[config.mk]
export PLATFORM = asap7
export DESIGN_NAME = id_ex_hazard_stage_flat
export DESIGN_NICKNAME = d
export VERILOG_FILES = /design/src/rtl/id_ex_hazard_stage_pkg.sv /design/src/rtl/id_ex_hazard_stage_if.sv /design/src/rtl/id_ex_hazard_stage_lu_hazard_detect.sv /design/src/rtl/id_ex_hazard_stage.sv /design/src/flat_wrapper.sv
export SDC_FILE = /design/constraint.sdc
export NUM_CORES = 1
export LEC_CHECK = 0
export ABC_AREA = 1
export BUFFER_PORTS_ARGS = -buffer_cell BUFx4_ASAP7_75t_R
export CELL_PAD_IN_SITES_DETAIL_PLACEMENT = 0
export CELL_PAD_IN_SITES_GLOBAL_PLACEMENT = 1
export CORE_ASPECT_RATIO = 0.7
export CORE_MARGIN = 1
export CORE_UTILIZATION = 43
export CORNER = WC
export DETAILED_ROUTE_END_ITERATION = 10
export GPL_TIMING_DRIVEN = 0
export PLACE_DENSITY = 0.86
export SLEW_MARGIN = 25
export SYNTH_ARGS = -nofsm -noshare
export SYNTH_HDL_FRONTEND = slang
export SYNTH_SLANG_ARGS = --single-unit
[constraint.sdc]
# times in ps, capacitances in fF
create_clock -name clk -period 966 [get_ports clk]
set_input_delay 193.2 -clock clk [delete_from_list [all_inputs] [get_ports clk]]
set_output_delay 193.2 -clock clk [all_outputs]
set_load 3 [all_outputs]
[src/rtl/id_ex_hazard_stage_pkg.sv]
// id_ex_hazard_stage_pkg: shared encodings, ID/EX payload type and operand-use decode
// Contents: instr_type_e, hz_state_e, id_ex_t payload, BUBBLE constant, use_rs1/use_rs2
package id_ex_hazard_stage_pkg;
   typedef enum logic [2:0] {IT_R = 3'b000, IT_I, IT_S, IT_B, IT_JALR, IT_J, IT_U} instr_type_e;
   typedef enum logic [1:0] {HZ_RUN = 2'b00, HZ_STALL = 2'b01, HZ_FLUSH = 2'b10} hz_state_e;
   typedef struct packed {
      logic        valid;
      logic [31:0] pc;
      logic [4:0]  rs1;
      logic [4:0]  rs2;
      logic [4:0]  rdes;
      logic [2:0]  itype;
      logic [31:0] rs1_data;
      logic [31:0] rs2_data;
      logic [31:0] imm;
      logic        reg_write;
      logic        mem_read;
      logic        mem_write;
      logic        branch;
      logic [3:0]  alu_op;
   } id_ex_t;
   localparam id_ex_t BUBBLE = '0;
   function automatic logic use_rs1(input logic [2:0] t);
      return !(t == IT_U || t == IT_J);
   endfunction
   function automatic logic use_rs2(input logic [2:0] t);
      return t == IT_R || t == IT_S || t == IT_B;
   endfunction
endpackage

[src/rtl/id_ex_hazard_stage_if.sv]
// id_ex_hazard_stage_if: decode-side inputs, ID/EX outputs and hazard controls of the stage
// master: drives IF_ID_*, Branch_Taken, Ext_Stall; slave: drives ID_EX_*, Stall_*, Flush_IF_ID, Hz_State, counters
interface id_ex_hazard_stage_if #(parameter int CNT_W = 32);
   logic             IF_ID_Valid, IF_ID_RegWrite, IF_ID_MemRead, IF_ID_MemWrite, IF_ID_Branch;
   logic [31:0]      IF_ID_PC, IF_ID_RS1_Data, IF_ID_RS2_Data, IF_ID_Imm;
   logic [4:0]       IF_ID_RS1, IF_ID_RS2, IF_ID_RDes;
   logic [2:0]       IF_ID_INSTR_TYPE;
   logic [3:0]       IF_ID_ALUOp;
   logic             Branch_Taken, Ext_Stall;
   logic             ID_EX_Valid, ID_EX_RegWrite, ID_EX_MemRead, ID_EX_MemWrite, ID_EX_Branch;
   logic [31:0]      ID_EX_PC, ID_EX_RS1_Data, ID_EX_RS2_Data, ID_EX_Imm;
   logic [4:0]       ID_EX_RS1, ID_EX_RS2, ID_EX_RDes;
   logic [2:0]       ID_EX_INSTR_TYPE;
   logic [3:0]       ID_EX_ALUOp;
   logic             Stall_PC, Stall_IF_ID, Flush_IF_ID;
   logic [1:0]       Hz_State;
   logic [CNT_W-1:0] Stall_Count, Flush_Count;
   modport master (
      output IF_ID_Valid, IF_ID_PC, IF_ID_RS1, IF_ID_RS2, IF_ID_RDes, IF_ID_INSTR_TYPE,
             IF_ID_RS1_Data, IF_ID_RS2_Data, IF_ID_Imm, IF_ID_RegWrite, IF_ID_MemRead,
             IF_ID_MemWrite, IF_ID_Branch, IF_ID_ALUOp, Branch_Taken, Ext_Stall,
      input  ID_EX_Valid, ID_EX_PC, ID_EX_RS1, ID_EX_RS2, ID_EX_RDes, ID_EX_INSTR_TYPE,
             ID_EX_RS1_Data, ID_EX_RS2_Data, ID_EX_Imm, ID_EX_RegWrite, ID_EX_MemRead,
             ID_EX_MemWrite, ID_EX_Branch, ID_EX_ALUOp, Stall_PC, Stall_IF_ID, Flush_IF_ID,
             Hz_State, Stall_Count, Flush_Count
   );
   modport slave (
      input  IF_ID_Valid, IF_ID_PC, IF_ID_RS1, IF_ID_RS2, IF_ID_RDes, IF_ID_INSTR_TYPE,
             IF_ID_RS1_Data, IF_ID_RS2_Data, IF_ID_Imm, IF_ID_RegWrite, IF_ID_MemRead,
             IF_ID_MemWrite, IF_ID_Branch, IF_ID_ALUOp, Branch_Taken, Ext_Stall,
      output ID_EX_Valid, ID_EX_PC, ID_EX_RS1, ID_EX_RS2, ID_EX_RDes, ID_EX_INSTR_TYPE,
             ID_EX_RS1_Data, ID_EX_RS2_Data, ID_EX_Imm, ID_EX_RegWrite, ID_EX_MemRead,
             ID_EX_MemWrite, ID_EX_Branch, ID_EX_ALUOp, Stall_PC, Stall_IF_ID, Flush_IF_ID,
             Hz_State, Stall_Count, Flush_Count
   );
endinterface

[src/rtl/id_ex_hazard_stage_lu_hazard_detect.sv]
// lu_hazard_detect: combinational load-use hazard between the load in ID/EX and the decoded instruction
// in: id_ex_mem_read_i, id_ex_rdes_i, if_id_valid_i, if_id_rs1_i, if_id_rs2_i, if_id_type_i; out: lu_o
module lu_hazard_detect
   import id_ex_hazard_stage_pkg::*;
(
   input  logic       id_ex_mem_read_i,
   input  logic [4:0] id_ex_rdes_i,
   input  logic       if_id_valid_i,
   input  logic [4:0] if_id_rs1_i,
   input  logic [4:0] if_id_rs2_i,
   input  logic [2:0] if_id_type_i,
   output logic       lu_o
);
   logic hit1, hit2;
   assign hit1 = use_rs1(if_id_type_i) && if_id_rs1_i == id_ex_rdes_i;
   // store data comes from the MEM-stage load->store forward, so a store's rs2 never stalls
   assign hit2 = use_rs2(if_id_type_i) && if_id_type_i != IT_S && if_id_rs2_i == id_ex_rdes_i;
   assign lu_o = id_ex_mem_read_i && id_ex_rdes_i != 5'd0 && if_id_valid_i && (hit1 || hit2);
endmodule

[src/rtl/id_ex_hazard_stage.sv]
// id_ex_hazard_stage: ID/EX register with load-use stall, branch flush, hazard FSM and event counters
// in: clk, rst, bus.IF_ID_*, bus.Branch_Taken, bus.Ext_Stall
// out: bus.ID_EX_*, bus.Stall_PC, bus.Stall_IF_ID, bus.Flush_IF_ID, bus.Hz_State, bus.Stall_Count, bus.Flush_Count
module id_ex_hazard_stage #(parameter int CNT_W = 32) (
   input logic                 clk,
   input logic                 rst,
   id_ex_hazard_stage_if.slave bus
);
   import id_ex_hazard_stage_pkg::*;
   id_ex_t           if_id, id_ex_q, id_ex_d;
   hz_state_e        state_q, state_d;
   logic [CNT_W-1:0] stall_cnt_q, stall_cnt_d, flush_cnt_q, flush_cnt_d;
   logic             lu, stall;
   assign if_id = '{valid: bus.IF_ID_Valid, pc: bus.IF_ID_PC, rs1: bus.IF_ID_RS1, rs2: bus.IF_ID_RS2,
                    rdes: bus.IF_ID_RDes, itype: bus.IF_ID_INSTR_TYPE, rs1_data: bus.IF_ID_RS1_Data,
                    rs2_data: bus.IF_ID_RS2_Data, imm: bus.IF_ID_Imm, reg_write: bus.IF_ID_RegWrite,
                    mem_read: bus.IF_ID_MemRead, mem_write: bus.IF_ID_MemWrite, branch: bus.IF_ID_Branch,
                    alu_op: bus.IF_ID_ALUOp};
   lu_hazard_detect u_lu (
      .id_ex_mem_read_i (id_ex_q.mem_read),
      .id_ex_rdes_i     (id_ex_q.rdes),
      .if_id_valid_i    (bus.IF_ID_Valid),
      .if_id_rs1_i      (bus.IF_ID_RS1),
      .if_id_rs2_i      (bus.IF_ID_RS2),
      .if_id_type_i     (bus.IF_ID_INSTR_TYPE),
      .lu_o             (lu)
   );
   always_ff @(posedge clk) begin
      if (rst) begin
         state_q     <= HZ_RUN;
         id_ex_q     <= BUBBLE;
         stall_cnt_q <= '0;
         flush_cnt_q <= '0;
      end else begin
         state_q     <= state_d;
         id_ex_q     <= id_ex_d;
         stall_cnt_q <= stall_cnt_d;
         flush_cnt_q <= flush_cnt_d;
      end
   end
   // Ext_Stall freezes everything; a taken branch outranks the load-use stall
   always_comb begin
      state_d     = bus.Ext_Stall ? state_q : bus.Branch_Taken ? HZ_FLUSH : lu ? HZ_STALL : HZ_RUN;
      id_ex_d     = bus.Ext_Stall ? id_ex_q : (bus.Branch_Taken || lu) ? BUBBLE : if_id;
      stall_cnt_d = stall_cnt_q + CNT_W'(!bus.Ext_Stall && !bus.Branch_Taken && lu);
      flush_cnt_d = flush_cnt_q + CNT_W'(!bus.Ext_Stall && bus.Branch_Taken);
   end
   always_comb begin
      stall           = bus.Ext_Stall || (!bus.Branch_Taken && lu);
      bus.Stall_PC    = stall;
      bus.Stall_IF_ID = stall;
      bus.Flush_IF_ID = !bus.Ext_Stall && bus.Branch_Taken;
   end
   assign bus.ID_EX_Valid      = id_ex_q.valid;
   assign bus.ID_EX_PC         = id_ex_q.pc;
   assign bus.ID_EX_RS1        = id_ex_q.rs1;
   assign bus.ID_EX_RS2        = id_ex_q.rs2;
   assign bus.ID_EX_RDes       = id_ex_q.rdes;
   assign bus.ID_EX_INSTR_TYPE = id_ex_q.itype;
   assign bus.ID_EX_RS1_Data   = id_ex_q.rs1_data;
   assign bus.ID_EX_RS2_Data   = id_ex_q.rs2_data;
   assign bus.ID_EX_Imm        = id_ex_q.imm;
   assign bus.ID_EX_RegWrite   = id_ex_q.reg_write;
   assign bus.ID_EX_MemRead    = id_ex_q.mem_read;
   assign bus.ID_EX_MemWrite   = id_ex_q.mem_write;
   assign bus.ID_EX_Branch     = id_ex_q.branch;
   assign bus.ID_EX_ALUOp      = id_ex_q.alu_op;
   assign bus.Hz_State         = state_q;
   assign bus.Stall_Count      = stall_cnt_q;
   assign bus.Flush_Count      = flush_cnt_q;
endmodule

[src/flat_wrapper.sv]
// flat-port wrapper written by rule: the top's interface ports become plain ports
module id_ex_hazard_stage_flat import id_ex_hazard_stage_pkg::*;
#(parameter int CNT_W = 32)
  (clk, rst, bus_IF_ID_Valid, bus_IF_ID_PC, bus_IF_ID_RS1, bus_IF_ID_RS2, bus_IF_ID_RDes, bus_IF_ID_INSTR_TYPE, bus_IF_ID_RS1_Data, bus_IF_ID_RS2_Data, bus_IF_ID_Imm, bus_IF_ID_RegWrite, bus_IF_ID_MemRead, bus_IF_ID_MemWrite, bus_IF_ID_Branch, bus_IF_ID_ALUOp, bus_Branch_Taken, bus_Ext_Stall, bus_ID_EX_Valid, bus_ID_EX_PC, bus_ID_EX_RS1, bus_ID_EX_RS2, bus_ID_EX_RDes, bus_ID_EX_INSTR_TYPE, bus_ID_EX_RS1_Data, bus_ID_EX_RS2_Data, bus_ID_EX_Imm, bus_ID_EX_RegWrite, bus_ID_EX_MemRead, bus_ID_EX_MemWrite, bus_ID_EX_Branch, bus_ID_EX_ALUOp, bus_Stall_PC, bus_Stall_IF_ID, bus_Flush_IF_ID, bus_Hz_State, bus_Stall_Count, bus_Flush_Count);
  id_ex_hazard_stage_if #(.CNT_W(CNT_W)) bus_i ();
  input logic clk;
  input logic rst;
  input wire logic [$bits(bus_i.IF_ID_Valid)-1:0] bus_IF_ID_Valid;
  input wire logic [$bits(bus_i.IF_ID_PC)-1:0] bus_IF_ID_PC;
  input wire logic [$bits(bus_i.IF_ID_RS1)-1:0] bus_IF_ID_RS1;
  input wire logic [$bits(bus_i.IF_ID_RS2)-1:0] bus_IF_ID_RS2;
  input wire logic [$bits(bus_i.IF_ID_RDes)-1:0] bus_IF_ID_RDes;
  input wire logic [$bits(bus_i.IF_ID_INSTR_TYPE)-1:0] bus_IF_ID_INSTR_TYPE;
  input wire logic [$bits(bus_i.IF_ID_RS1_Data)-1:0] bus_IF_ID_RS1_Data;
  input wire logic [$bits(bus_i.IF_ID_RS2_Data)-1:0] bus_IF_ID_RS2_Data;
  input wire logic [$bits(bus_i.IF_ID_Imm)-1:0] bus_IF_ID_Imm;
  input wire logic [$bits(bus_i.IF_ID_RegWrite)-1:0] bus_IF_ID_RegWrite;
  input wire logic [$bits(bus_i.IF_ID_MemRead)-1:0] bus_IF_ID_MemRead;
  input wire logic [$bits(bus_i.IF_ID_MemWrite)-1:0] bus_IF_ID_MemWrite;
  input wire logic [$bits(bus_i.IF_ID_Branch)-1:0] bus_IF_ID_Branch;
  input wire logic [$bits(bus_i.IF_ID_ALUOp)-1:0] bus_IF_ID_ALUOp;
  input wire logic [$bits(bus_i.Branch_Taken)-1:0] bus_Branch_Taken;
  input wire logic [$bits(bus_i.Ext_Stall)-1:0] bus_Ext_Stall;
  output wire logic [$bits(bus_i.ID_EX_Valid)-1:0] bus_ID_EX_Valid;
  output wire logic [$bits(bus_i.ID_EX_PC)-1:0] bus_ID_EX_PC;
  output wire logic [$bits(bus_i.ID_EX_RS1)-1:0] bus_ID_EX_RS1;
  output wire logic [$bits(bus_i.ID_EX_RS2)-1:0] bus_ID_EX_RS2;
  output wire logic [$bits(bus_i.ID_EX_RDes)-1:0] bus_ID_EX_RDes;
  output wire logic [$bits(bus_i.ID_EX_INSTR_TYPE)-1:0] bus_ID_EX_INSTR_TYPE;
  output wire logic [$bits(bus_i.ID_EX_RS1_Data)-1:0] bus_ID_EX_RS1_Data;
  output wire logic [$bits(bus_i.ID_EX_RS2_Data)-1:0] bus_ID_EX_RS2_Data;
  output wire logic [$bits(bus_i.ID_EX_Imm)-1:0] bus_ID_EX_Imm;
  output wire logic [$bits(bus_i.ID_EX_RegWrite)-1:0] bus_ID_EX_RegWrite;
  output wire logic [$bits(bus_i.ID_EX_MemRead)-1:0] bus_ID_EX_MemRead;
  output wire logic [$bits(bus_i.ID_EX_MemWrite)-1:0] bus_ID_EX_MemWrite;
  output wire logic [$bits(bus_i.ID_EX_Branch)-1:0] bus_ID_EX_Branch;
  output wire logic [$bits(bus_i.ID_EX_ALUOp)-1:0] bus_ID_EX_ALUOp;
  output wire logic [$bits(bus_i.Stall_PC)-1:0] bus_Stall_PC;
  output wire logic [$bits(bus_i.Stall_IF_ID)-1:0] bus_Stall_IF_ID;
  output wire logic [$bits(bus_i.Flush_IF_ID)-1:0] bus_Flush_IF_ID;
  output wire logic [$bits(bus_i.Hz_State)-1:0] bus_Hz_State;
  output wire logic [$bits(bus_i.Stall_Count)-1:0] bus_Stall_Count;
  output wire logic [$bits(bus_i.Flush_Count)-1:0] bus_Flush_Count;
  assign bus_i.IF_ID_Valid = bus_IF_ID_Valid;
  assign bus_i.IF_ID_PC = bus_IF_ID_PC;
  assign bus_i.IF_ID_RS1 = bus_IF_ID_RS1;
  assign bus_i.IF_ID_RS2 = bus_IF_ID_RS2;
  assign bus_i.IF_ID_RDes = bus_IF_ID_RDes;
  assign bus_i.IF_ID_INSTR_TYPE = bus_IF_ID_INSTR_TYPE;
  assign bus_i.IF_ID_RS1_Data = bus_IF_ID_RS1_Data;
  assign bus_i.IF_ID_RS2_Data = bus_IF_ID_RS2_Data;
  assign bus_i.IF_ID_Imm = bus_IF_ID_Imm;
  assign bus_i.IF_ID_RegWrite = bus_IF_ID_RegWrite;
  assign bus_i.IF_ID_MemRead = bus_IF_ID_MemRead;
  assign bus_i.IF_ID_MemWrite = bus_IF_ID_MemWrite;
  assign bus_i.IF_ID_Branch = bus_IF_ID_Branch;
  assign bus_i.IF_ID_ALUOp = bus_IF_ID_ALUOp;
  assign bus_i.Branch_Taken = bus_Branch_Taken;
  assign bus_i.Ext_Stall = bus_Ext_Stall;
  assign bus_ID_EX_Valid = bus_i.ID_EX_Valid;
  assign bus_ID_EX_PC = bus_i.ID_EX_PC;
  assign bus_ID_EX_RS1 = bus_i.ID_EX_RS1;
  assign bus_ID_EX_RS2 = bus_i.ID_EX_RS2;
  assign bus_ID_EX_RDes = bus_i.ID_EX_RDes;
  assign bus_ID_EX_INSTR_TYPE = bus_i.ID_EX_INSTR_TYPE;
  assign bus_ID_EX_RS1_Data = bus_i.ID_EX_RS1_Data;
  assign bus_ID_EX_RS2_Data = bus_i.ID_EX_RS2_Data;
  assign bus_ID_EX_Imm = bus_i.ID_EX_Imm;
  assign bus_ID_EX_RegWrite = bus_i.ID_EX_RegWrite;
  assign bus_ID_EX_MemRead = bus_i.ID_EX_MemRead;
  assign bus_ID_EX_MemWrite = bus_i.ID_EX_MemWrite;
  assign bus_ID_EX_Branch = bus_i.ID_EX_Branch;
  assign bus_ID_EX_ALUOp = bus_i.ID_EX_ALUOp;
  assign bus_Stall_PC = bus_i.Stall_PC;
  assign bus_Stall_IF_ID = bus_i.Stall_IF_ID;
  assign bus_Flush_IF_ID = bus_i.Flush_IF_ID;
  assign bus_Hz_State = bus_i.Hz_State;
  assign bus_Stall_Count = bus_i.Stall_Count;
  assign bus_Flush_Count = bus_i.Flush_Count;
  id_ex_hazard_stage #(.CNT_W(CNT_W)) u_core (.clk(clk), .rst(rst), .bus(bus_i));
endmodule
# --- Yosys cells after proc, flatten, opt, wreduce, memory -nomap -nowiden ---
# Index checks and enable logic that the tools add are counted.
totals:
  word_cells: 50
  input_bits: 159
  ff_bits: 221
  output_inout_bits: 224
op_classes:
  reduce_logical: 21
  add_sub_neg: 2
  n_eq_ne: 7
  n_mux: 3
op_table:
  columns: ["op", "n"]
  rows:
  - ["155-bit 2-to-1 mux", 1]
  - ["32-bit by 1-bit adder with 32-bit output", 2]
  - ["5-bit equality test", 2]
  - ["1-bit logical AND", 10]
  - ["3-bit by 2-bit equality test with 1-bit output (second input constant)", 2]
  - ["3-bit equality test (second input constant)", 2]
  - ["1-bit logical OR", 6]
  - ["5-bit nonzero test", 1]
  - ["1-bit zero test", 3]
  - ["3-bit zero test", 1]
  - ["3-bit by 2-bit != test with 1-bit output (second input constant)", 1]
  - ["2-bit 2-to-1 mux", 1]
  - ["1-bit 2-to-1 mux", 1]

# --- Longest topological paths before layout ---
# Gate-level depths: netlist of the first run.
logic_depth:
  word_depth: 9
  mapped_depth: 14
  mapped_depth_nobuf: 13

# --- Hierarchy ---
# A second synthesis of the first run with hierarchy kept.
unflattened:
  hier_cells: 1421
  area_unflattened_um2: 167.233
modules_own_cells:
  columns: ["module", "seq_area_each_um2", "area_per_inst_um2", "cells_each", "instances"]
  rows:
  - ["id_ex_hazard_stage", 64.444, 163.252, 1384, 1]
  - ["lu_hazard_detect", 0.000, 3.980, 37, 1]

# --- Worst setup path before layout of the first run ---
# Ideal clock, no wire load.
synth_path:
  path_type: "input to output"
  startpoint: "input bus_IF_ID_INSTR_TYPE[1]"
  endpoint: "output bus_Stall_PC"
  path_buffers: 1
  arrival_ps: 445.1
  path_stages: 7
  setup_slack_ps: 327.7
  required_ps: 772.8
  path_cell_list: "XNOR2x2 > NAND3x1 > INVx1 > NAND2x1 > AOI21x1 > AO21x1 > BUFx2"
synth_via:
  elab_chain_len: 9
  word_cells_on_any_way: 17
  classes_between: "eq/ne (5); reduce/logical (12)"
synth_lines:
  columns: ["item", "line_no", "text"]
  rows:
  - ["start, declared", "flat_wrapper.sv:13", "input wire logic [$bits(bus_i.IF_ID_INSTR_TYPE)-1:0] bus_IF_ID_INSTR_TYPE;"]
  - ["3-bit by 2-bit equality test with 1-bit output / 3-bit zero test (equally long branches)", "id_ex_hazard_stage_pkg.sv:27", "return t == IT_R || t == IT_S || t == IT_B;"]
  - ["1-bit logical OR (2 in a row)", "id_ex_hazard_stage_pkg.sv:27", null]
  - ["1-bit logical AND (2 in a row)", "id_ex_hazard_stage_lu_hazard_detect.sv:17", "assign hit2 = use_rs2(if_id_type_i) && if_id_type_i != IT_S && if_id_rs2_i == id_ex_rdes_i;"]
  - ["1-bit logical OR *", "id_ex_hazard_stage_lu_hazard_detect.sv:18", "assign lu_o = id_ex_mem_read_i && id_ex_rdes_i != 5'd0 && if_id_valid_i && (hit1 || hit2);"]
  - ["1-bit logical AND *", "id_ex_hazard_stage_lu_hazard_detect.sv:18", null]
  - ["1-bit logical AND *", "id_ex_hazard_stage.sv:49", "stall = bus.Ext_Stall || (!bus.Branch_Taken && lu);"]
  - ["1-bit logical OR *", "id_ex_hazard_stage.sv:49", null]
  - ["end, declared", "flat_wrapper.sv:38", "output wire logic [$bits(bus_i.Stall_PC)-1:0] bus_Stall_PC;"]
# Mark *: on every way between the ends. The rest lies on a longest branch, timed or not.

# --- Worst setup path in the final report of the first run ---
layout_path:
  startpoint: "register u_core.id_ex_q (netlist bit u_core.bus.ID_EX_RDes[0])"
  endpoint: "output bus_Stall_PC"
layout_via:
  elab_chain_len: 6
  word_cells_on_any_way: 11
  classes_between: "eq/ne (2); reduce/logical (9)"
layout_lines:
  columns: ["item", "line_no", "text"]
  rows:
  - ["start, declared", "id_ex_hazard_stage.sv:10", "id_ex_t if_id, id_ex_q, id_ex_d;"]
  - ["start signal, assigned", "id_ex_hazard_stage.sv:36", "id_ex_q <= id_ex_d;"]
  - ["5-bit equality test, or another cell as far along", "id_ex_hazard_stage_lu_hazard_detect.sv:15", "assign hit1 = use_rs1(if_id_type_i) && if_id_rs1_i == id_ex_rdes_i;"]
  - ["1-bit logical AND, on equally long branches", "id_ex_hazard_stage_lu_hazard_detect.sv:15, id_ex_hazard_stage_lu_hazard_detect.sv:17, id_ex_hazard_stage_lu_hazard_detect.sv:18", null]
  - ["1-bit logical OR / 1-bit logical AND (equally long branches)", "id_ex_hazard_stage_lu_hazard_detect.sv:18", null]
  - ["1-bit logical AND *", "id_ex_hazard_stage_lu_hazard_detect.sv:18", null]
  - ["1-bit logical AND *", "id_ex_hazard_stage.sv:49", null]
  - ["1-bit logical OR *", "id_ex_hazard_stage.sv:49", null]
# Marked as above.

==> results.yml, run 1 <==
critical_path:
  cp.buffers_inverters: 3
  crit_chain: "XOR2x2 > NAND3x1 > INVx1 > NAND2x1 > AOI21x1 > AO21x1 > BUFx2 > BUFx4"
  cp_max_fo: 6
  path_delay_family: "flip-flops"
  r2r_start: "u_core.bus.ID_EX_RDes[0]$_SDFFE_PP0N_"
  cp-start-kind: "register"
  crit_path_end_kind: "primary output"
  r2r_cells: 9
  critical_path_class: "reg2out"
  rrSetupSlack_ps: 422
  max_stage_delay_ps: 112
  worst_path_max_delay_cell: "DFFHQNx1"
  required_ps: 773
  crit_arrival_ps: 527
  r2r-end: "u_core.bus.Stall_Count[25]$_SDFF_PP0_"
hold_path:
  hold_class: "reg2reg"
  min_from: "u_core.bus.Stall_Count[8]$_SDFF_PP0_"
  worstHoldPathCells: 1
  holdPathEnd: "u_core.bus.Stall_Count[8]$_SDFF_PP0_"
sta:
  rsz0062_at_grt: "no"
  maxSlewHeadroom_pct: 64.8
  slew_violations: 0
  clock_skew_ps: 11.0
  finalSetupViolCount: 0
  final-hold-violation-count: 0
  worstMarginPinSlew_ps: 113
  fmax_mhz: 1390
  final.period_utilization_pct: 74.6
  fin_crit_ps: 720
  finalSetupTns_ps: 0
clock_tree:
  insertion_delay_ps: 117
  cts_tree: "done"
  cts.sinks: 221
  cts_resized: 0
  cts.htree.levels: 1
  clkTransAtPathRegs_ps: 23
  hold_buffers: 0
  clockRootBuffer: "BUFx8"
  clockBufferDepth: 3
  cts_buffers: 14
  postCtsSetupBuffers: 0
synthesis:
  synth_xor_area_share_pct: 2.36
  avgSynthCellArea_um2: 0.124
  yosysSeqAreaShare_pct: 42.9
  yosysTopAreaCell: "DFFHQNx1"
  synth_adder_area_share_pct: 0
  synth_area_um2: 150
  syn_nets: 1366
  ys_types: 29
  yosys.area_share.simple_pct: 24.7
  synth_cells: 1207
  ys_ff_latch: 221
  synth_comb_area_leader: "simple AND/OR/NAND/NOR gates"
  synth_top_area_share_pct: 42.9
  ys_top_cells_by_area: "DFFHQNx1 43%, AO32x1 12%, AND2x2 9.8%"
  yosysWarnings: 1
  synth_compound_area_share_pct: 18.3
die:
  die_area_um2: 429
  start_util_pct: 43.7
  die_h_um: 17.6
  coreArea_um2: 343
  die_w_um: 24.3
  row_count: 57
  num_io_pins: 383
final_layout:
  seq_area_um2: 64.4
  area.growth.synth_to_final_pct: 32.1
  drive_gt1_share_pct: 44.2
  fin_util_pct: 57.8
  multi_input_area_um2: 68.1
  antenna_cells: 0
  n_fill_cell: 1844
  layout.nets: 1763
  final_cell_mix: "381 x BUFx4, 256 x INVx1, 221 x DFFHQNx1, 168 x AND2x2, 155 x AO32x1"
  final_common_cell: "BUFx4"
detailed_routing:
  ant_nets: 0
  route.m4.wl_um: 490
  drt_first_iter_violations: 377
  m3_length_um: 1720
  dr.pass1.iters: 4
  vias_per_cell: 7.13
  num_vias: 12300
  routed_wl_um: 4160
  wl_per_cell_um: 2.41
  post-route-drc-count: 0
  drt-m2-wl_um: 1640
  topRoutingLayerUsed: "M5"
global_routing:
  grt_pass1_wl_um: 6170
  grt_usage_pct: 11.4
  overflow: 0
  grt_max_degree: 24
  grt_pass1_vias: 11200
power:
  p_leak_nw: 2990
  vdd_ir_drop_max_mv: 1.24
  pwr_density_cell_nw_per_um2: 2340
placed_design:
  io_buffer_count: 381
  place_hpwl_um: 3320
  finalWeightedCongestion: 0.590
run_status:
  status: "complete, no violations"
flow_run:
  cap_viol_max_count: 0
## synthesized netlist by cell type (all sizes together)
library cell / instances
INV: 259
OA211: 3
AND2: 168
AND4: 11
AND5: 5
OAI21: 12
NOR3: 5
AND3: 48
OA21: 21
XOR2: 18
AO21: 21
BUF: 82
AOI21: 27
DFFHQN: 221
XNOR2: 4
AO32: 155
AOI211: 2
NAND2: 36
NOR2: 72
NAND3: 25
OR3: 6
OR4: 5
AOI22: 1
## how the worst max path moves through the flow
stage,slack (ps),cells after the start,start,end
detailed placement,255,9,bus_IF_ID_INSTR_TYPE[1],bus_Stall_PC
floorplan,328,7,bus_IF_ID_INSTR_TYPE[1],bus_Stall_PC
global route,223,8,u_core.bus.ID_EX_RDes[0]$_SDFFE_PP0N_,bus_Stall_PC
CTS,239,8,u_core.bus.ID_EX_RDes[0]$_SDFFE_PP0N_,bus_Stall_PC
finish,246,8,u_core.bus.ID_EX_RDes[0]$_SDFFE_PP0N_,bus_Stall_PC
global placement,257,9,bus_IF_ID_INSTR_TYPE[1],bus_Stall_PC
## metal layers
metal	GRT usage, %	up-vias
M1	-	4760
M2	27.2	6413
M3	20.1	848
M4	4.68	282
M5	4.67	0
M6	0	0
M7	0	-
## state kept, by name, summed over array words and instances (netlist names)
signal                       count
u_core.bus.ID_EX_INSTR_TYPE      3
u_core.bus.ID_EX_RegWrite        1
u_core.bus.ID_EX_Branch          1
u_core.bus.ID_EX_Valid           1
u_core.bus.ID_EX_RS1_Data       32
u_core.bus.ID_EX_ALUOp           4
u_core.bus.ID_EX_RS2_Data       32
u_core.bus.Hz_State              2
u_core.bus.ID_EX_Imm            32
u_core.bus.Flush_Count          32
u_core.bus.ID_EX_PC             32
u_core.bus.ID_EX_RS2             5
u_core.bus.ID_EX_MemRead         1
u_core.bus.ID_EX_RDes            5
u_core.bus.ID_EX_RS1             5
u_core.bus.ID_EX_MemWrite        1
u_core.bus.Stall_Count          32
## metrics by stage
| stage | power (W) | setup WS, ps | cell area (µm²) | std cells | hold WS, ps |
|---|---|---|---|---|---|
| 6_report | 0.000465 | 246 | 198 | 1726 | 89.0 |
| 5_1_grt | 0.000476 | 223 | 198 | 1726 | 95.2 |
| 4_1_cts | 0.000467 | 239 | 198 | 1726 | 89.4 |
| 3_5_place_dp | 0.000298 | 255 | 192 | 1702 | 89.1 |
| 3_3_place_gp | 0.000297 | 257 | 192 | 1702 | 88.1 |
| 2_1_floorplan | 0.000267 | 328 | 150 | 1207 | 85.3 |
## logic make-up after synthesis
family,count (synthesis)
AO/OA/AOI/OAI,242
XOR/XNOR,22
buffers and inverters,341
AND/OR/NAND/NOR,381
flip-flops,221
## area by class of cell
| class | count | share of cell area, % |
|---|---|---|
| plain buffers | 82 | 3.09 |
| clock buffers | 23 | 2.97 |
| clock inverters | 1 | 0.0368 |
| inverters | 259 | 5.74 |
| multi-input cells | 645 | 34.4 |
| flip-flops and latches | 221 | 32.5 |
| well taps | 114 | 1.68 |
| repair buffers | 381 | 19.6 |
## worst register-to-register path: stages (launching register included)
cell	delay [ps]
DFFHQNx1	112
XOR2x2	62
NAND3x1	30
NOR2x1	28
OAI21x1	50
NOR3x2	69
NAND3x1	60
NOR2x1	43
XOR2x2	52
NOR2x1	16
## report_power, final
part | total (W) | internal [W] | switching [W]
combinational | 0.0000672 | 0.0000364 | 0.0000286
sequential | 0.000223 | 0.000221 | 0.00000177
clock | 0.000174 | 0.0000991 | 0.0000750
total | 0.000465 | 0.000356 | 0.000105
No activity file was read; power rests on OpenSTA's default activity.
==> run 2, diff against run 1 <==
CORE_UTILIZATION = 36   (was 43)
PLACE_DENSITY = 0.77   (was 0.86)
clock period = 590 ps   (was 966 ps; I/O delays follow)
==> run 2 against run 1 <==
Sequential cell count stayed put. Clock skew rose by 0.78 ps. Highest routed layer unchanged. Largest cell class unchanged. Via count shrank 1.0%. Critical path depth did not move. Critical endpoint is now bus_Stall_IF_ID. Utilization fell by 8.6 points.
==> results.yml, run 2 (same netlist as run 1, synthesis figures left out) <==
run_status:
  status: "complete, no violations"
final_layout:
  instances_no_fill: 1751
  fin_area_um2: 200
  layout.nets: 1778
  area.growth.synth_to_final_pct: 33.4
  drive_gt1_share_pct: 44.9
  final_common_cell: "BUFx4"
  antenna_cells: 0
  final_cell_mix: "379 x BUFx4, 256 x INVx1, 221 x DFFHQNx1, 168 x AND2x2, 155 x AO32x1"
die:
  die_h_um: 19.1
  start_util_pct: 36.8
  die_area_um2: 504
  die_w_um: 26.4
  num_io_pins: 383
  row_count: 62
  coreArea_um2: 408
clock_tree:
  clockBufferDepth: 3
  cts_buffers: 15
  clkTransAtPathRegs_ps: 24
  cts.sinks: 221
  insertion_delay_ps: 118
  cts_tree: "done"
  clockRootBuffer: "BUFx8"
  cts.htree.levels: 1
sta:
  hold_ws_ps: 61.1
  finalSetupTns_ps: 0
  final-hold-violation-count: 0
  clock_skew_ps: 11.8
  fmax_mhz: 1760
  maxSlewHeadroom_pct: 65.2
  finalSetupViolCount: 0
  fin_crit_ps: 568
  worstMarginPinSlew_ps: 111
  slew_violations: 0
  rsz0062_at_grt: "no"
  final.period_utilization_pct: 96.3
power:
  vdd_ir_drop_max_mv: 1.90
  p_leak_nw: 3030
  pwr_density_cell_nw_per_um2: 3850
  power_w: 0.000771
critical_path:
  critical_path_class: "reg2out"
  cp_max_fo: 6
  r2r_cells: 14
  max_stage_delay_ps: 80
  cp-start-kind: "register"
  crit_arrival_ps: 450
  path_depth: 8
  rrSetupSlack_ps: 34
  crit_chain: "BUFx6f > XOR2x2 > NAND3x1 > INVx1 > NAND2x1 > AOI21x1 > AO21x2 > BUFx4f"
  crit_path_end_kind: "primary output"
  required_ps: 472
  path_delay_family: "buffers and inverters"
  cp.buffers_inverters: 3
  worst_path_max_delay_cell: "DFFHQNx1"
placed_design:
  dpl.cell_count: 1712
  placed_area_um2: 193
  finalWeightedCongestion: 0.574
  place_hpwl_um: 3430
  io_buffer_count: 381
hold_path:
  hold_class: "in2reg"
  worstHoldPathCells: 3
detailed_routing:
  vias_per_cell: 6.95
  wl_per_cell_um: 2.48
  post-route-drc-count: 0
  drt_first_iter_violations: 301
  ant_nets: 0
  num_vias: 12200
  dr.pass1.iters: 4
  routed_wl_um: 4340
global_routing:
  grt_pass1_vias: 11100
  grt_max_degree: 24
  overflow: 0
  grt_usage_pct: 9.98
  grt_pass1_wl_um: 6330
flow_run:
  cap_viol_max_count: 0
-- run 2: layer usage --
| layer | track usage, % | wire length [µm] | part of all wire, % | up-vias |
|---|---|---|---|---|
| M1 | - | - | - | 4789 |
| M2 | 23.4 | 1760 | 41 | 6338 |
| M3 | 17.5 | 1780 | 41 | 764 |
| M4 | 4.08 | 444 | 10 | 286 |
| M5 | 4.41 | 352 | 8.1 | 0 |
| M6 | 0 | 0 | 0 | 0 |
| M7 | 0 | 0 | 0 | - |
-- run 2: path summary, 6_finish.rpt --
kind / end / startpoint
worst min-delay path: u_core.bus.Stall_Count[16]$_SDFF_PP0_ / rst
worst min register to register: u_core.bus.Stall_Count[8]$_SDFF_PP0_ / u_core.bus.Stall_Count[8]$_SDFF_PP0_
worst max register to register: u_core.bus.Stall_Count[23]$_SDFF_PP0_ / u_core.bus.ID_EX_RDes[0]$_SDFFE_PP0N_
worst max-delay path: bus_Stall_IF_ID / u_core.bus.ID_EX_RDes[1]$_SDFFE_PP0N_
-- run 2: cell type report --
cell class,instances,area (µm²)
fill,2174,207
multi-input combinational,645,68.2
sequential,221,64.4
timing repair buffer,396,40.1
inverter,259,11.4
buffer,81,6.05
clock buffer,20,5.77
tap,124,3.62
clock inverter,5,0.642
-- run 2: where the power goes --
part / internal, W / switching, W / total (W)
registers: 0.000362 / 0.00000277 / 0.000365
clock network: 0.000166 / 0.000130 / 0.000297
logic: 0.0000601 / 0.0000470 / 0.000109
total: 0.000588 / 0.000180 / 0.000771
-- run 2: metrics by stage --
step | utilization [%] | worst slack (ps)
final | 49.1 | 21.9
after global routing | 49.1 | 0.548
after CTS | 48.9 | 0.213
after detailed placement | 47.2 | 16.9
after global placement | 47.2 | 23.4
after floorplan | - | 101
-- run 2: worst min-delay path, delay by kind of cell --
family,cells,cell delay (ps)
buffers and inverters,1,37
AO/OA/AOI/OAI,2,43
-- run 2: repair_timing --
action,4_1_cts,5_1_grt
pin swaps,6,7
resized for setup,1,3
setup buffers,7,8
setup endpoints to repair,2,4
gates cloned,0,0
hold endpoints to repair,0,0
hold buffers,0,0
==> run 3, diff against run 2 <==
CELL_PAD_IN_SITES_DETAIL_PLACEMENT = unset   (was 0)
CELL_PAD_IN_SITES_GLOBAL_PLACEMENT = unset   (was 1)
CORE_UTILIZATION = 45   (was 36)
PLACE_DENSITY = 0.73   (was 0.77)
==> run 3 against run 2 <==
Worst hold slack better by 1.7 ps. Clock power is 8.8% lower. Die area decreased by 18%. Critical endpoint unchanged.
==> results.yml, run 3 (same netlist as run 1, synthesis figures left out) <==
sta:
  finalSetupTns_ps: 0
  rsz0062_at_grt: "yes"
  final-hold-violation-count: 0
  slew_violations: 0
  finalSetupViolCount: 0
  fmax_mhz: 1710
  clock_skew_ps: 9.76
  maxSlewHeadroom_pct: 62.1
  fin_crit_ps: 584
  worstMarginPinSlew_ps: 121
  final.period_utilization_pct: 98.9
critical_path:
  cp-start-kind: "register"
  crit_arrival_ps: 466
  crit_chain: "BUFx3 > AOI22x1 > NAND2x1 > NOR2x1 > NAND2x1 > AOI21x1 > AO21x1 > BUFx4"
  worst_path_max_delay_cell: "DFFHQNx1"
  crit_path_end_kind: "primary output"
  critical_path_class: "reg2out"
  cp_max_fo: 4
  crit_start: "u_core.bus.ID_EX_RDes[0]$_SDFFE_PP0N_"
  crit_top_cell: "NAND2x1"
  r2r_start: "u_core.bus.ID_EX_RDes[0]$_SDFFE_PP0N_"
  required_ps: 472
  max_stage_delay_ps: 99
placed_design:
  finalWeightedCongestion: 0.567
  placed_area_um2: 192
  dpl.cell_count: 1700
  io_buffer_count: 381
  place_hpwl_um: 3260
die:
  row_count: 56
  die_area_um2: 412
  num_io_pins: 383
  start_util_pct: 45.6
  coreArea_um2: 329
  die_w_um: 23.8
  die_h_um: 17.3
clock_tree:
  cts.htree.levels: 1
  clockBufferDepth: 3
  clkTransAtPathRegs_ps: 23
  cts.sinks: 221
  clockRootBuffer: "BUFx8"
  hold_buffers: 0
  cts_buffers: 14
  insertion_delay_ps: 117
  cts_tree: "done"
power:
  p_leak_nw: 3010
  vdd_ir_drop_max_mv: 3.57
  pwr_density_cell_nw_per_um2: 3750
  power_w: 0.000745
flow_run:
  cap_viol_max_count: 0
global_routing:
  grt_use_m4_pct: 5.36
  use_m3_pct: 20.7
  grt_max_degree: 23
  overflow: 0
  busiest_layer: "M2"
  grt_usage_pct: 11.7
  grt_pass1_wl_um: 6120
  grt_pass1_vias: 11200
  grt_util_m2_pct: 27.7
detailed_routing:
  routed_wl_um: 4110
  post-route-drc-count: 0
  num_vias: 12300
  vias_per_cell: 7.07
  drt_first_iter_violations: 349
  wl_per_cell_um: 2.37
  ant_nets: 0
  dr.pass1.iters: 4
final_layout:
  instances_no_fill: 1736
  fin_area_um2: 199
  drive_gt1_share_pct: 44.8
  layout.nets: 1775
  area.growth.synth_to_final_pct: 32.6
  final_common_cell: "BUFx4"
  final_cell_mix: "381 x BUFx4, 256 x INVx1, 221 x DFFHQNx1, 168 x AND2x2, 155 x AO32x1"
  antenna_cells: 0
hold_path:
  hold_class: "in2reg"
  min_from: "rst"
run_status:
  status: "complete, no violations"
run 3: what timing repair did:
item | in CTS | in global routing
setup endpoints to repair | 2 | 7
resized for setup | 3 | 1
pin swaps | 7 | 3
setup buffers | 11 | 2
run 3: final timing paths:
check | to | cells past startpoint | slack [ps]
hold reg to reg | u_core.bus.Stall_Count[8]$_SDFF_PP0_ | 1 | 89
setup reg to reg | u_core.bus.Stall_Count[23]$_SDFF_PP0_ | 14 | 24
hold / removal | u_core.bus.Stall_Count[23]$_SDFF_PP0_ | 3 | 63
setup / recovery | bus_Stall_IF_ID | 8 | 6
run 3: power breakdown:
group          switching [W]  internal, W  leakage [nW]
registers         0.00000280     0.000362           574
logic              0.0000470    0.0000601          2320
clock network       0.000122     0.000149           116
run 3: final cells by class:
type                    instances  area [µm²]
plain buffers                  81        6.05
repair buffers                394        40.0
multi-input cells             645        68.2
flip-flops and latches        221        64.4
fillers                      1777         130
inverters                     259        11.4
clock inverters                 1      0.0729
well taps                     112        3.27
clock buffers                  23        5.48
run 3: worst max-delay path: cells and delay by family, from the launching register on:
| kind | cells | cell delay [ps] |
|---|---|---|
| simple gates | 3 | 68 |
| buf+inv | 2 | 94 |
| flops | 1 | 99 |
| compound gates | 3 | 87 |
run 3: layer usage:
metal,wire length [µm],part of all wire (%)
M7,0,0
M6,0,0
M4,539,13
M5,263,6.4
M2,1580,38
M3,1740,42
run 3: stage by stage:
step | hold WS [ps] | setup WS, ps | utilization [%]
after floorplan | 85.3 | 101 | -
after global placement | 87.8 | 18.2 | 58.4
after detailed placement | 89.6 | 16.4 | 58.4
after CTS | 60.1 | 12.2 | 60.4
after global routing | 59.3 | -7.03 | 60.5
final | 62.8 | 6.39 | 60.5
